--- src/rtl/i2c_apb_requester.sv ---
// i2c_apb_requester
// APB initiator that turns single valid/ready register commands into APB
// SETUP/ACCESS transfers toward the APB-to-I2C core. Every command returns
// exactly one response. Accesses outside the core's register map, and
// transfers that never see pready, come back with rsp_err set.
//
// Ports:
//   pclk, preset                    clock, synchronous active-high reset
//   cmd_valid/cmd_ready             command handshake
//   cmd_write/cmd_addr/cmd_wdata    command fields
//   rsp_valid/rsp_ready             response handshake
//   rsp_rdata/rsp_err               response fields
//   pselx/penable/pwrite/paddr/pwdata/prdata/pready   APB initiator side
module i2c_apb_requester #(
  parameter int ADDR_WIDTH = 8,
  parameter int DATA_WIDTH = 8,
  parameter int TIMEOUT    = 16
) (
  input  logic                  pclk,
  input  logic                  preset,
  input  logic                  cmd_valid,
  output logic                  cmd_ready,
  input  logic                  cmd_write,
  input  logic [ADDR_WIDTH-1:0] cmd_addr,
  input  logic [DATA_WIDTH-1:0] cmd_wdata,
  output logic                  rsp_valid,
  input  logic                  rsp_ready,
  output logic [DATA_WIDTH-1:0] rsp_rdata,
  output logic                  rsp_err,
  output logic                  pselx,
  output logic                  penable,
  output logic                  pwrite,
  output logic [ADDR_WIDTH-1:0] paddr,
  output logic [DATA_WIDTH-1:0] pwdata,
  input  logic [DATA_WIDTH-1:0] prdata,
  input  logic                  pready
);

  localparam int CW = $clog2(TIMEOUT + 1);

  typedef enum logic [1:0] {
    IDLE   = 2'd0,
    SETUP  = 2'd1,
    ACCESS = 2'd2,
    RESP   = 2'd3
  } state_t;

  state_t          state_r;
  logic [CW-1:0]   wait_cnt_r;
  logic            cmd_fire_s;

  // Register map of the I2C core: writes to 2/4/6, reads from 3/5 only.
  function automatic logic is_legal(input logic wr, input logic [ADDR_WIDTH-1:0] addr);
    logic ok;
    case (addr)
      ADDR_WIDTH'(2), ADDR_WIDTH'(4), ADDR_WIDTH'(6): ok = wr;
      ADDR_WIDTH'(3), ADDR_WIDTH'(5):                ok = ~wr;
      default:                                       ok = 1'b0;
    endcase
    return ok;
  endfunction

  // Gated by preset so no command can be taken during a reset cycle.
  assign cmd_ready  = (state_r == IDLE) && !preset;
  assign cmd_fire_s = cmd_valid && cmd_ready;

  // Request FSM with all APB and response outputs registered.
  always_ff @(posedge pclk) begin
    if (preset) begin
      state_r    <= IDLE;
      wait_cnt_r <= '0;
      pselx      <= 1'b0;
      penable    <= 1'b0;
      pwrite     <= 1'b0;
      paddr      <= '0;
      pwdata     <= '0;
      rsp_valid  <= 1'b0;
      rsp_err    <= 1'b0;
      rsp_rdata  <= '0;
    end else begin
      case (state_r)
        IDLE: begin
          if (cmd_fire_s) begin
            if (is_legal(cmd_write, cmd_addr)) begin
              pwrite  <= cmd_write;
              paddr   <= cmd_addr;
              pwdata  <= cmd_wdata;
              pselx   <= 1'b1;
              state_r <= SETUP;
            end else begin
              // Illegal access is answered directly without touching the bus.
              rsp_valid <= 1'b1;
              rsp_err   <= 1'b1;
              rsp_rdata <= '0;
              state_r   <= RESP;
            end
          end
        end
        SETUP: begin
          penable    <= 1'b1;
          wait_cnt_r <= '0;
          state_r    <= ACCESS;
        end
        ACCESS: begin
          // pready is checked first so a completion in the last allowed
          // cycle wins over the timeout.
          if (pready) begin
            pselx     <= 1'b0;
            penable   <= 1'b0;
            rsp_valid <= 1'b1;
            rsp_err   <= 1'b0;
            rsp_rdata <= pwrite ? '0 : prdata;
            state_r   <= RESP;
          end else if (wait_cnt_r == CW'(TIMEOUT - 1)) begin
            pselx     <= 1'b0;
            penable   <= 1'b0;
            rsp_valid <= 1'b1;
            rsp_err   <= 1'b1;
            rsp_rdata <= '0;
            state_r   <= RESP;
          end else begin
            wait_cnt_r <= wait_cnt_r + CW'(1);
          end
        end
        RESP: begin
          if (rsp_ready) begin
            rsp_valid <= 1'b0;
            state_r   <= IDLE;
          end
        end
        default: begin
          state_r   <= IDLE;
          pselx     <= 1'b0;
          penable   <= 1'b0;
          rsp_valid <= 1'b0;
        end
      endcase
    end
  end

endmodule

--- config.mk ---
export PLATFORM = ihp-sg13g2
export DESIGN_NAME = i2c_apb_requester
export DESIGN_NICKNAME = d
export VERILOG_FILES = /design/src/rtl/i2c_apb_requester.sv
export SDC_FILE = /design/constraint.sdc
export NUM_CORES = 1
export LEC_CHECK = 0
export BUFFER_PORTS_ARGS = -buffer_cell sg13g2_buf_2
export CAP_MARGIN = 40
export CORE_MARGIN = 30
export CORE_UTILIZATION = 55
export DETAILED_ROUTE_END_ITERATION = 8
export MAX_ROUTING_LAYER = Metal4
export PLACE_DENSITY = 0.95
export SLEW_MARGIN = 40
export SYNTH_ARGS = -nofsm -noshare
export SYNTH_HDL_FRONTEND = slang
export SYNTH_SLANG_ARGS = --single-unit
--- constraint.sdc ---
create_clock -name pclk -period 2.2 [get_ports pclk]
set_clock_uncertainty 0.15 [all_clocks]
set_input_delay 0.66 -clock pclk [delete_from_list [all_inputs] [get_ports pclk]]
set_output_delay 0.66 -clock pclk [all_outputs]
set_load 0.01 [all_outputs]
[Word level (Yosys, flattened, before mapping)]
Index checks and enable logic that the tools add are counted.
Operators by class
  add/subtract/negate cells: 1
  equal/unequal tests: 16
  muxes and demuxes: 33
  bitwise operators: 1
  reduce and logical (&&, ||, !) cells: 16
Operator list (number)
  $mux 8: 5
  $eq 8x3->1 const B: 3
  $eq 8x2->1 const B: 2
  $pmux 8 s2: 1
  $mux 1: 13
  $mux 2: 5
  $mux 5: 2
  $ne 2x2->1 const B: 5
  $pmux 5 s2: 1
  $reduce_and 3->1: 3
  $pmux 1 s2: 4
  $pmux 2 s4: 1
  $reduce_and 4->1: 2
  $add 5x1->5 const B: 1
  $eq 5x4->1 const B: 1
  $reduce_and 5->1: 1
  $eq 2x2->1 const B: 2
  $reduce_bool 2->1: 2
  $ne 3x3->1 const B: 1
  $pmux 1 s3: 1
  $reduce_bool 3->1: 1
  $reduce_or 3->1: 1
  $eq 2x1->1 const B: 1
  $logic_and 1x1->1: 2
  other kinds (6): 6
Word-level totals
  flip-flop bits (word level): 36
  input port bits: 30
  output and inout bits: 30
  word-level logic and storage cells: 77

[Depth between registers and ports, before layout]
Gate-level depths: netlist of the first run.
  depth in word-level cells: 9
  mapped depth: 6

[Worst setup path after synthesis of the first run]
Ideal clock, no wire load.
  path type: input to output
  from: input preset
  to: output cmd_ready
  data arrival time: 1.043 ns
  required time: 1.390 ns
  setup slack: 0.347 ns
  stages: 3
  cell sequence: buf_2 > buf_1 > nor3_1
Between the ends
  cells in the longest elaborated chain, start to end: 2
RTL lines
  from (decl): RTL line 20  | input logic preset,
  $logic_not 1->1: RTL line 64  | assign cmd_ready = (state_r == IDLE) && !preset;
  $logic_and 1x1->1: RTL line 64
  to (decl): RTL line 22  | output logic cmd_ready,
No other way between the ends.

[Worst setup path after layout of the first run]
Same ends and word-level chain as after synthesis.

==> results.json, run 1 <==
{
  "status": "completed",
  "syn_area_um2": 3450,
  "drv_slew": 0,
  "num_vias": 1717,
  "portBuffers": 59,
  "diodes": 0,
  "ys_ff_latch": 36,
  "ant_nets": 0,
  "drc": 0,
  "hold_violations": 0,
  "clkTransAtPathRegs_ns": 0.04,
  "path_class": "in -> out",
  "postCtsHoldBufs": 0,
  "cp.arrival_ns": 1.02,
  "cp_slowest_cell": "nor3_1",
  "antenna_found_initial": 0,
  "grt_pass1_wl_mm": 12.0,
  "crit_path_frequent_cell": "buf_2",
  "pin_count": 60,
  "ctsResizeCount": 0,
  "die_area_um2": 19400,
  "max_cap_viol_count": 0,
  "synth-compound-area-share_pct": 10.5,
  "cts_inserted_buffers": 9,
  "layout_commonest_cell": "buf_2",
  "cp.required_ns": 1.39,
  "drt_iter0_drc": 103,
  "wl_per_cell_um": 25.9,
  "crit_path_max_fanout": 8,
  "area_growth_pct": 26.3,
  "yosysWarnings": 1,
  "min_period_over_period_pct": 83.1,
  "place.gp.congestion": 0.655,
  "dp_cells": 286,
  "cp_top_family": "buffers and inverters",
  "power_density_nw_per_um2": 311,
  "hold_path_class": "reg -> reg",
  "power.leakage_uw": 0.128,
  "start_util_pct": 57.9,
  "die_h_um": 139,
  "ctsHtreeMaxLevel": 3,
  "setup_viol": 0,
  "grt_pass1_vias": 1793,
  "synthSimpleGateAreaFrac_pct": 25.4,
  "grt_start_max_net_pins": 9,
  "routed_wl_mm": 7.74,
  "rows": 20,
  "drive_gt1_share_pct": 25.1,
  "avgSynthCellArea_um2": 18.2,
  "fill_cells": 264,
  "layout.nets": 327,
  "firstDrtPassIters": 5,
  "core_um2": 5950,
  "taps": 0,
  "final_cell_count_no_fill": 299,
  "via_per_inst": 5.74,
  "finalSetupTns_ns": 0,
  "synth_xor_area_share_pct": 0,
  "yosys-mux-area-fraction_pct": 6.85,
  "slew-limit-headroom_pct": 84.8,
  "synth_cell_type_count": 28,
  "crit_path_cell_trace": "buf_2 -> nor3_1 -> buf_2",
  "rsz0062_at_grt": "false",
  "cts_tree": "built",
  "tightest_slew_ns": 0.381,
  "timing.fmax_mhz": 547,
  "cp-start-kind": "primary input",
  "cts_sinks": 36,
  "clk_latency_ns": 0.23,
  "period_needed_ns": 1.83,
  "slowest_delay_ns": 0.12,
  "ir_worst_vdd_mv": 3.37,
  "synth_cells": 189,
  "grt_remaining_overflow": 0,
  "drv_fanout": 0,
  "grt_usage_pct": 7.76,
  "final_cell_mix": "buf_2 (60), dfrbpq_1 (36), tiehi (36)",
  "ys_seq_area_share_pct": 51.2,
  "cp-end-kind": "output port",
  "synth_comb_area_leader": "simple AND/OR/NAND/NOR gates",
  "path_buf_inv": 2,
  "dp_hpwl_mm": 6.34,
  "synth-main-ff-cell": "dfrbpq_1",
  "clock_path_buffers": 2,
  "dieWidth_um": 139,
  "cts-root-buf": "buf_4",
  "cts_setup_buffers": 0
}
power by group:
group | switching [uW] | internal, uW
clock | 153 | 155
combinational | 77.0 | 55.2
sequential | 8.54 | 905
per-stage QoR:
stage	hold WS [ns]	setup WS (ns)	util, %	power [uW]	cell area (um^2)
after floorplan	0.114	0.347	-	1010	3700
after global placement	0.118	0.393	70.6	1050	4200
after detailed placement	0.118	0.319	70.6	1050	4200
after CTS	0.131	0.368	73.1	1360	4350
after global routing	0.143	0.336	73.1	1400	4350
final	0.130	0.372	73.1	1350	4350
synthesized netlist by cell type (3+ instances only):
cell type	instances	share of area [%]
a21o_1	3	1.1
a21oi_1	8	2.1
a221oi_1	13	5.5
and3_1	16	5.9
buf_1	5	1.1
buf_4	3	1.3
dfrbpq_1	36	51
inv_1	8	1.3
mux2_1	13	6.8
nand2_1	8	1.7
nand3_1	4	1.1
nand4_1	9	2.8
nor2_1	9	1.9
nor2b_1	24	6.3
nor3_1	5	1.3
o21ai_1	7	1.8
layer usage:
metal   global-route usage [%]  up-vias  wire length [um]
Metal1                       -      888                 -
Metal5                       -        -                 0
Metal2                    14.1      784              4200
Metal3                    8.78       45              3380
Metal4                  0.0930        0               160
worst paths after layout:
| path | startpoint | endpoint | slack (ns) | cells after the start |
|---|---|---|---|---|
| worst max-delay path | preset | cmd_ready | 0.37 | 3 |
| worst min-delay path | paddr[4]$_SDFFE_PP0P_ | paddr[4]$_SDFFE_PP0P_ | 0.13 | 1 |
| worst max register to register | state_r[0]$_SDFFE_PP0P_ | pwdata[3]$_SDFFE_PP0P_ | 0.75 | 5 |
| worst min register to register | paddr[4]$_SDFFE_PP0P_ | paddr[4]$_SDFFE_PP0P_ | 0.13 | 1 |
flip-flops by register name (all words and copies together), names as in the netlist:
register and flops:
paddr 8, pwdata 8, rsp_rdata 8, wait_cnt_r 5, state_r 2, penable 1
pselx 1, pwrite 1, rsp_err 1, rsp_valid 1
area by class of cell:
class / instances / area (um^2) / share of cell area, %
timing repair buffer: 74 / 646 / 14.8
multi-input combinational: 131 / 1480 / 33.9
clock inverter: 4 / 21.8 / 0.500
clock buffer: 9 / 131 / 3.00
tie: 36 / 261 / 6.00
sequential: 36 / 1760 / 40.5
inverter: 9 / 54.4 / 1.25
kinds of logic (layout without fill, tap and decap cells):
family / Yosys count / count (layout)
flops: 36 / 36
other cells: 1 / 36
simple gates: 87 / 87
compound gates: 31 / 31
mux: 13 / 13
buf+inv: 21 / 96
Note: power is estimated with default switching activity, not from simulation.
==> run 2, diff against run 1 <==
--- a/config.mk
+++ b/config.mk
@@ -5,13 +5,14 @@
 export SDC_FILE = /design/constraint.sdc
 export NUM_CORES = 1
 export LEC_CHECK = 0
+export ABC_AREA = 1
 export BUFFER_PORTS_ARGS = -buffer_cell sg13g2_buf_2
 export CAP_MARGIN = 40
 export CORE_MARGIN = 30
-export CORE_UTILIZATION = 55
+export CORE_UTILIZATION = 52
 export DETAILED_ROUTE_END_ITERATION = 8
 export MAX_ROUTING_LAYER = Metal4
-export PLACE_DENSITY = 0.95
+export PLACE_DENSITY = 0.93
 export SLEW_MARGIN = 40
 export SYNTH_ARGS = -nofsm -noshare
 export SYNTH_HDL_FRONTEND = slang
==> constraint.sdc (replaced) <==
create_clock -name pclk -period 1.7 [get_ports pclk]
set_clock_uncertainty 0.15 [all_clocks]
set_input_delay 0.51 -clock pclk [delete_from_list [all_inputs] [get_ports pclk]]
set_output_delay 0.51 -clock pclk [all_outputs]
set_load 0.01 [all_outputs]
==> run 2 against run 1 <==
  * Sequential power up 41%
  * Combinational power rose to 3.0 times the previous value
  * Register-to-register slack worse by 0.44 ns
  * Die area down 0.77%
  * Core utilization down 2.5 points
  * Power up 53%
  * Cell count up 8.4%
  * Largest power group unchanged
  * Critical path depth up 1
  * Sequential share of layout area up 1.7 points
  * Final area down 4.0%
==> results.json, run 2 <==
{
  "drive_gt1_share_pct": 26.9,
  "grt_start_max_net_pins": 9,
  "ys_seq_area_share_pct": 54.9,
  "netSwitchingFraction_pct": 21.9,
  "grt_remaining_overflow": 0,
  "setup_viol": 0,
  "grt_pass1_wl_mm": 10.4,
  "finalSetupTns_ns": 0,
  "r2r_slack_ns": 0.31,
  "via_per_inst": 4.79,
  "cts_inserted_buffers": 9,
  "power.leakage_uw": 0.130,
  "power_switching_uw": 456,
  "min-delay-start": "wait_cnt_r[4]$_SDFFE_PP0P_",
  "portBuffers": 59,
  "timing.fmax_mhz": 642,
  "drv_slew": 0,
  "drv_fanout": 0,
  "synth_top_cell_by_area": "dfrbpq_1",
  "reg2reg_depth": 10,
  "num_vias": 1551,
  "r2r_start": "wait_cnt_r[0]$_SDFFE_PP0P_",
  "status": "completed",
  "pwr-share-comb_pct": 18.9,
  "max_cap_viol_count": 0,
  "p_int_uw": 1620,
  "cts-root-buf": "buf_4",
  "wl_metal3_mm": 3.04,
  "routed_wl_mm": 6.79,
  "cp.required_ns": 1.04,
  "pin_count": 60,
  "rows": 20,
  "grt_pass1_vias": 1605,
  "layout.nets": 352,
  "wl_per_cell_um": 21.0,
  "ys_top_cells_by_area": "dfrbpq_1 (55%), nand2_1 (7.9%), a21oi_1 (6.2%)",
  "p_seq_share_pct": 62.3,
  "top_regs": "paddr (8), pwdata (8), rsp_rdata (8)",
  "rr_endpoint": "rsp_rdata[4]$_SDFFE_PP0P_",
  "min_period_over_period_pct": 91.6,
  "finish.instance_area_um2": 4180,
  "die_h_um": 139,
  "crit_path_max_fanout": 6,
  "place_ws_ns": -0.0686,
  "whs_path_depth": 2,
  "ctsResizeCount": 0,
  "diodes": 0,
  "area_growth_pct": 30.0,
  "hold_violations": 0,
  "finalWorstSetupSlack_ns": 0.143,
  "cts_tree": "built",
  "synth_commonest_cells": "dfrbpq_1 (36), nand2_1 (35), inv_1 (29), a21oi_1 (22), nor2_1 (20)",
  "ctsHtreeMaxLevel": 3,
  "synth_most_common_cell": "dfrbpq_1",
  "holdWs_ns": 0.130,
  "die_area_um2": 19200,
  "final_cell_mix": "buf_2 (61), dfrbpq_1 (36), tiehi (36)",
  "taps": 0,
  "tightest_slew_ns": 0.314,
  "metal2_length_mm": 3.68,
  "core_um2": 5910,
  "place.gp.congestion": 0.708,
  "synth_cells": 207,
  "cp-end-kind": "output port",
  "worstHoldEndpoint": "wait_cnt_r[4]$_SDFFE_PP0P_",
  "drt_iter0_drc": 110,
  "slew-limit-headroom_pct": 87.5,
  "postCtsHoldBufs": 0,
  "yosysTopAreaCellShare_pct": 54.9,
  "rsz0062_at_grt": "false",
  "power_density_nw_per_um2": 497,
  "drc": 0,
  "ant_nets": 0,
  "wl_metal4_um": 71,
  "syn_area_um2": 3210,
  "hold_path_class": "reg -> reg",
  "avgSynthCellArea_um2": 15.5,
  "cp.arrival_ns": 0.90,
  "synth_cell_type_count": 22,
  "firstDrtPassIters": 4,
  "clkTransAtPathRegs_ns": 0.04,
  "antenna_found_initial": 0,
  "cts_sinks": 36,
  "clock_path_buffers": 2,
  "period_needed_ns": 1.56,
  "grt_usage_pct": 6.88,
  "dp_hpwl_mm": 5.79,
  "cts_setup_buffers": 0,
  "place_area_um2": 4030,
  "start_util_pct": 54.3,
  "ys_ff_latch": 36,
  "p_clk_share_pct": 18.7,
  "yosysWarnings": 1,
  "layout_commonest_cell": "buf_2",
  "ir_worst_vdd_mv": 7.44,
  "dieWidth_um": 139,
  "synth-main-ff-cell": "dfrbpq_1",
  "fill_cells": 291,
  "path_class": "in -> out",
  "clk_latency_ns": 0.22,
  "cp-start-kind": "primary input"
}
[run 2: worst max-delay path by stage]
stage | from | end | cells past startpoint
floorplan | preset | rsp_rdata[7]$_SDFFE_PP0P_ | 8
global placement | cmd_addr[6] | pwdata[0]$_SDFFE_PP0P_ | 9
detailed placement | cmd_addr[6] | pwdata[0]$_SDFFE_PP0P_ | 9
CTS | preset | cmd_ready | 4
global route | cmd_addr[6] | pwdata[0]$_SDFFE_PP0P_ | 9
finish | preset | cmd_ready | 4
[run 2: cell families (layout without fill, tap and decap cells)]
group           after synthesis  in the layout  synth area share [%]
other cells                   1             36                 0.226
compound gates               40             40                  11.5
buf+inv                      37            119                  8.58
flops                        36             36                  54.9
simple gates                 93             93                  24.8
[run 2: stage by stage]
stage               instances  power, uW  util, %
global route              324       2180     70.6
CTS                       324       2090     70.6
detailed placement        311       1710     68.1
finish                    324       2080     70.6
global placement          311       1690     68.1
floorplan                 242       1570        -
[run 2: final cells by class]
class                      instances  area (um^2)  area share, %
multi-input combinational        133         1170           27.9
sequential                        36         1760           42.2
timing repair buffer              77          677           16.2
inverter                          29          158           3.78
clock inverter                     4         21.8          0.521
tie                               36          261           6.25
clock buffer                       9          131           3.13
[run 2: critical path: stages]
cell	delay, ns
buf_2	0.08
buf_1	0.12
nor2_1	0.08
buf_2	0.10
[run 2: power groups by stage]
| stage | sequential [uW] | clock, uW | combinational (uW) |
|---|---|---|---|
| 2_1_floorplan | 1320 | 0 | 250 |
| 3_3_place_gp | 1300 | 0 | 383 |
| 3_5_place_dp | 1310 | 0 | 397 |
| 4_1_cts | 1300 | 400 | 399 |
| 5_1_grt | 1300 | 436 | 445 |
| 6_report | 1290 | 389 | 393 |
[run 2: metal layers]
metal / track usage (%) / part of all wire, % / vias to the layer above
Metal2: 12.7 / 54 / 657
Metal1: - / - / 876
Metal3: 7.73 / 45 / 18
Metal5: - / 0 / -
Metal4: 0 / 1.0 / 0
==> run 3, diff against run 2 <==
--- a/config.mk
+++ b/config.mk
@@ -5,11 +5,11 @@
 export SDC_FILE = /design/constraint.sdc
 export NUM_CORES = 1
 export LEC_CHECK = 0
-export ABC_AREA = 1
+export ABC_AREA = 0
 export BUFFER_PORTS_ARGS = -buffer_cell sg13g2_buf_2
 export CAP_MARGIN = 40
 export CORE_MARGIN = 30
-export CORE_UTILIZATION = 52
+export CORE_UTILIZATION = 53
 export DETAILED_ROUTE_END_ITERATION = 8
 export MAX_ROUTING_LAYER = Metal4
 export PLACE_DENSITY = 0.93
==> run 3 against run 2 <==
  * Clock power up 2%
  * Highest routed layer unchanged
  * Critical endpoint unchanged
  * Cell count decreased by 7.1%
  * Largest power group unchanged
  * Final area increased by 4.7%
  * Sequential power down 9%
  * Maximum frequency grew 2.7%
  * Combinational power decreased by 56%
  * Setup slack gained 0.041 ns
  * Largest cell class unchanged
==> results.json, run 3 (synthesis results as in run 1) <==
{
  "status": "completed",
  "power_switching_uw": 304,
  "rsz0062_at_grt": "false",
  "slowest_delay_ns": 0.25,
  "cp_slowest_cell": "dfrbpq_1",
  "grt_start_max_net_pins": 9,
  "hold_violations": 0,
  "ctsHtreeMaxLevel": 3,
  "firstDrtPassIters": 4,
  "ir_worst_vdd_mv": 3.66,
  "grt_remaining_overflow": 0,
  "tightest_slew_ns": 0.390,
  "reg2reg_depth": 6,
  "die_area_um2": 19800,
  "grt_usage_pct": 7.28,
  "place_area_um2": 4220,
  "grt_pass1_wl_mm": 11.4,
  "post-route-util_pct": 68.7,
  "path_buf_inv": 2,
  "cp.arrival_ns": 0.86,
  "dp_hpwl_mm": 6.26,
  "power.leakage_uw": 0.148,
  "num_vias": 1650,
  "timing.fmax_mhz": 660,
  "area_growth_pct": 27.0,
  "crit_path_cell_trace": "buf_1 -> nor3_1 -> buf_2",
  "grt_pass1_vias": 1716,
  "path_class": "reg -> out",
  "drv_slew": 0,
  "antenna_found_initial": 0,
  "taps": 0,
  "wl_per_cell_um": 24.9,
  "finish.instance_area_um2": 4370,
  "portBuffers": 59,
  "hold_path_class": "reg -> reg",
  "slew-limit-headroom_pct": 84.4,
  "finalSetupTns_ns": 0,
  "netSwitchingFraction_pct": 17.4,
  "dieWidth_um": 141,
  "routed_wl_mm": 7.51,
  "pwr-share-comb_pct": 9.8,
  "cts_sinks": 36,
  "cp-end-kind": "output port",
  "crit_path_max_fanout": 8,
  "diodes": 0,
  "start_util_pct": 54.1,
  "layout_commonest_cell": "buf_2",
  "postCtsHoldBufs": 0,
  "p_clk_share_pct": 22.6,
  "drc": 0,
  "via_per_inst": 5.48,
  "p_seq_share_pct": 67.6,
  "die_h_um": 141,
  "cts-root-buf": "buf_4",
  "period_needed_ns": 1.52,
  "drv_fanout": 0,
  "cp-start-kind": "flip-flop",
  "p_int_uw": 1440,
  "ctsResizeCount": 0,
  "clk_latency_ns": 0.22,
  "place.gp.congestion": 0.665,
  "setup_viol": 0,
  "pin_count": 60,
  "top_regs": "paddr (8), pwdata (8), rsp_rdata (8)",
  "power_uw": 1750,
  "clkTransAtPathRegs_ns": 0.04,
  "whs_path_depth": 1,
  "cp.depth": 3,
  "max_cap_viol_count": 0,
  "cts_setup_buffers": 0,
  "cp.required_ns": 1.04,
  "drt_iter0_drc": 134,
  "core_um2": 6360,
  "cts_tree": "built",
  "clock_path_buffers": 2,
  "final_cell_mix": "buf_2 (60), dfrbpq_1 (36), tiehi (36)",
  "rows": 21,
  "ant_nets": 0,
  "cts_inserted_buffers": 9,
  "layout.nets": 329,
  "min_period_over_period_pct": 89.2,
  "drive_gt1_share_pct": 25.2,
  "cp_top_family": "buffers and inverters",
  "power_density_nw_per_um2": 400
}
==> run 3: changes by cell type in the layout (fill, tap and decap cells not counted), sizes merged, moves of 9 or more <==
cell	before	now
nand2	39	8
nor2	30	9
inv	33	13
nor2b	7	26
a21oi	22	8
mux2	0	13
a221oi	1	13
and3	5	16
o21ai	17	7
nand4	0	9
==> run 3: per-layer routing <==
| layer | GRT usage (%) | wire length [um] |
|---|---|---|
| Metal2 | 12.9 | 3830 |
| Metal3 | 8.50 | 3380 |
| Metal4 | 0.0696 | 296 |
| Metal5 | - | 0 |
==> run 3: metrics by stage <==
| step | instances | setup slack, ns | hold slack, ns |
|---|---|---|---|
| 6_report | 301 | 0.184 | 0.135 |
| 5_1_grt | 301 | 0.120 | 0.149 |
| 3_3_place_gp | 288 | 0.0708 | 0.117 |
| 2_1_floorplan | 224 | 0.147 | 0.114 |
| 4_1_cts | 301 | 0.176 | 0.134 |
| 3_5_place_dp | 288 | 0.0408 | 0.118 |
==> run 3: power by group through the flow <==
stage	clock, uW	sequential (uW)	combinational [uW]
2_1_floorplan	0	1190	111
3_3_place_gp	0	1200	165
3_5_place_dp	0	1200	169
4_1_cts	408	1180	170
5_1_grt	440	1180	188
6_report	396	1180	171
==> run 3: area by class of cell <==
class	instances	area [um^2]
timing repair buffer	76	668
clock buffer	9	131
tie	36	261
multi-input combinational	131	1480
clock inverter	4	21.8
inverter	9	54.4
sequential	36	1760
fill	315	1990
==> run 3: worst paths after layout <==
kind	startpoint	end	slack, ns
hold reg to reg	paddr[4]$_SDFFE_PP0P_	paddr[4]$_SDFFE_PP0P_	0.13
setup reg to reg	state_r[1]$_SDFFE_PP0P_	rsp_rdata[3]$_SDFFE_PP0P_	0.33
hold / removal	paddr[4]$_SDFFE_PP0P_	paddr[4]$_SDFFE_PP0P_	0.13
setup / recovery	state_r[0]$_SDFFE_PP0P_	cmd_ready	0.18
==> run 3: worst register-to-register path, stage delays in order, from the launching register on <==
cell	delay [ns]
dfrbpq_1	0.21
buf_1	0.17
nor2b_1	0.18
o21ai_1	0.09
buf_1	0.16
and3_1	0.12
a221oi_1	0.13
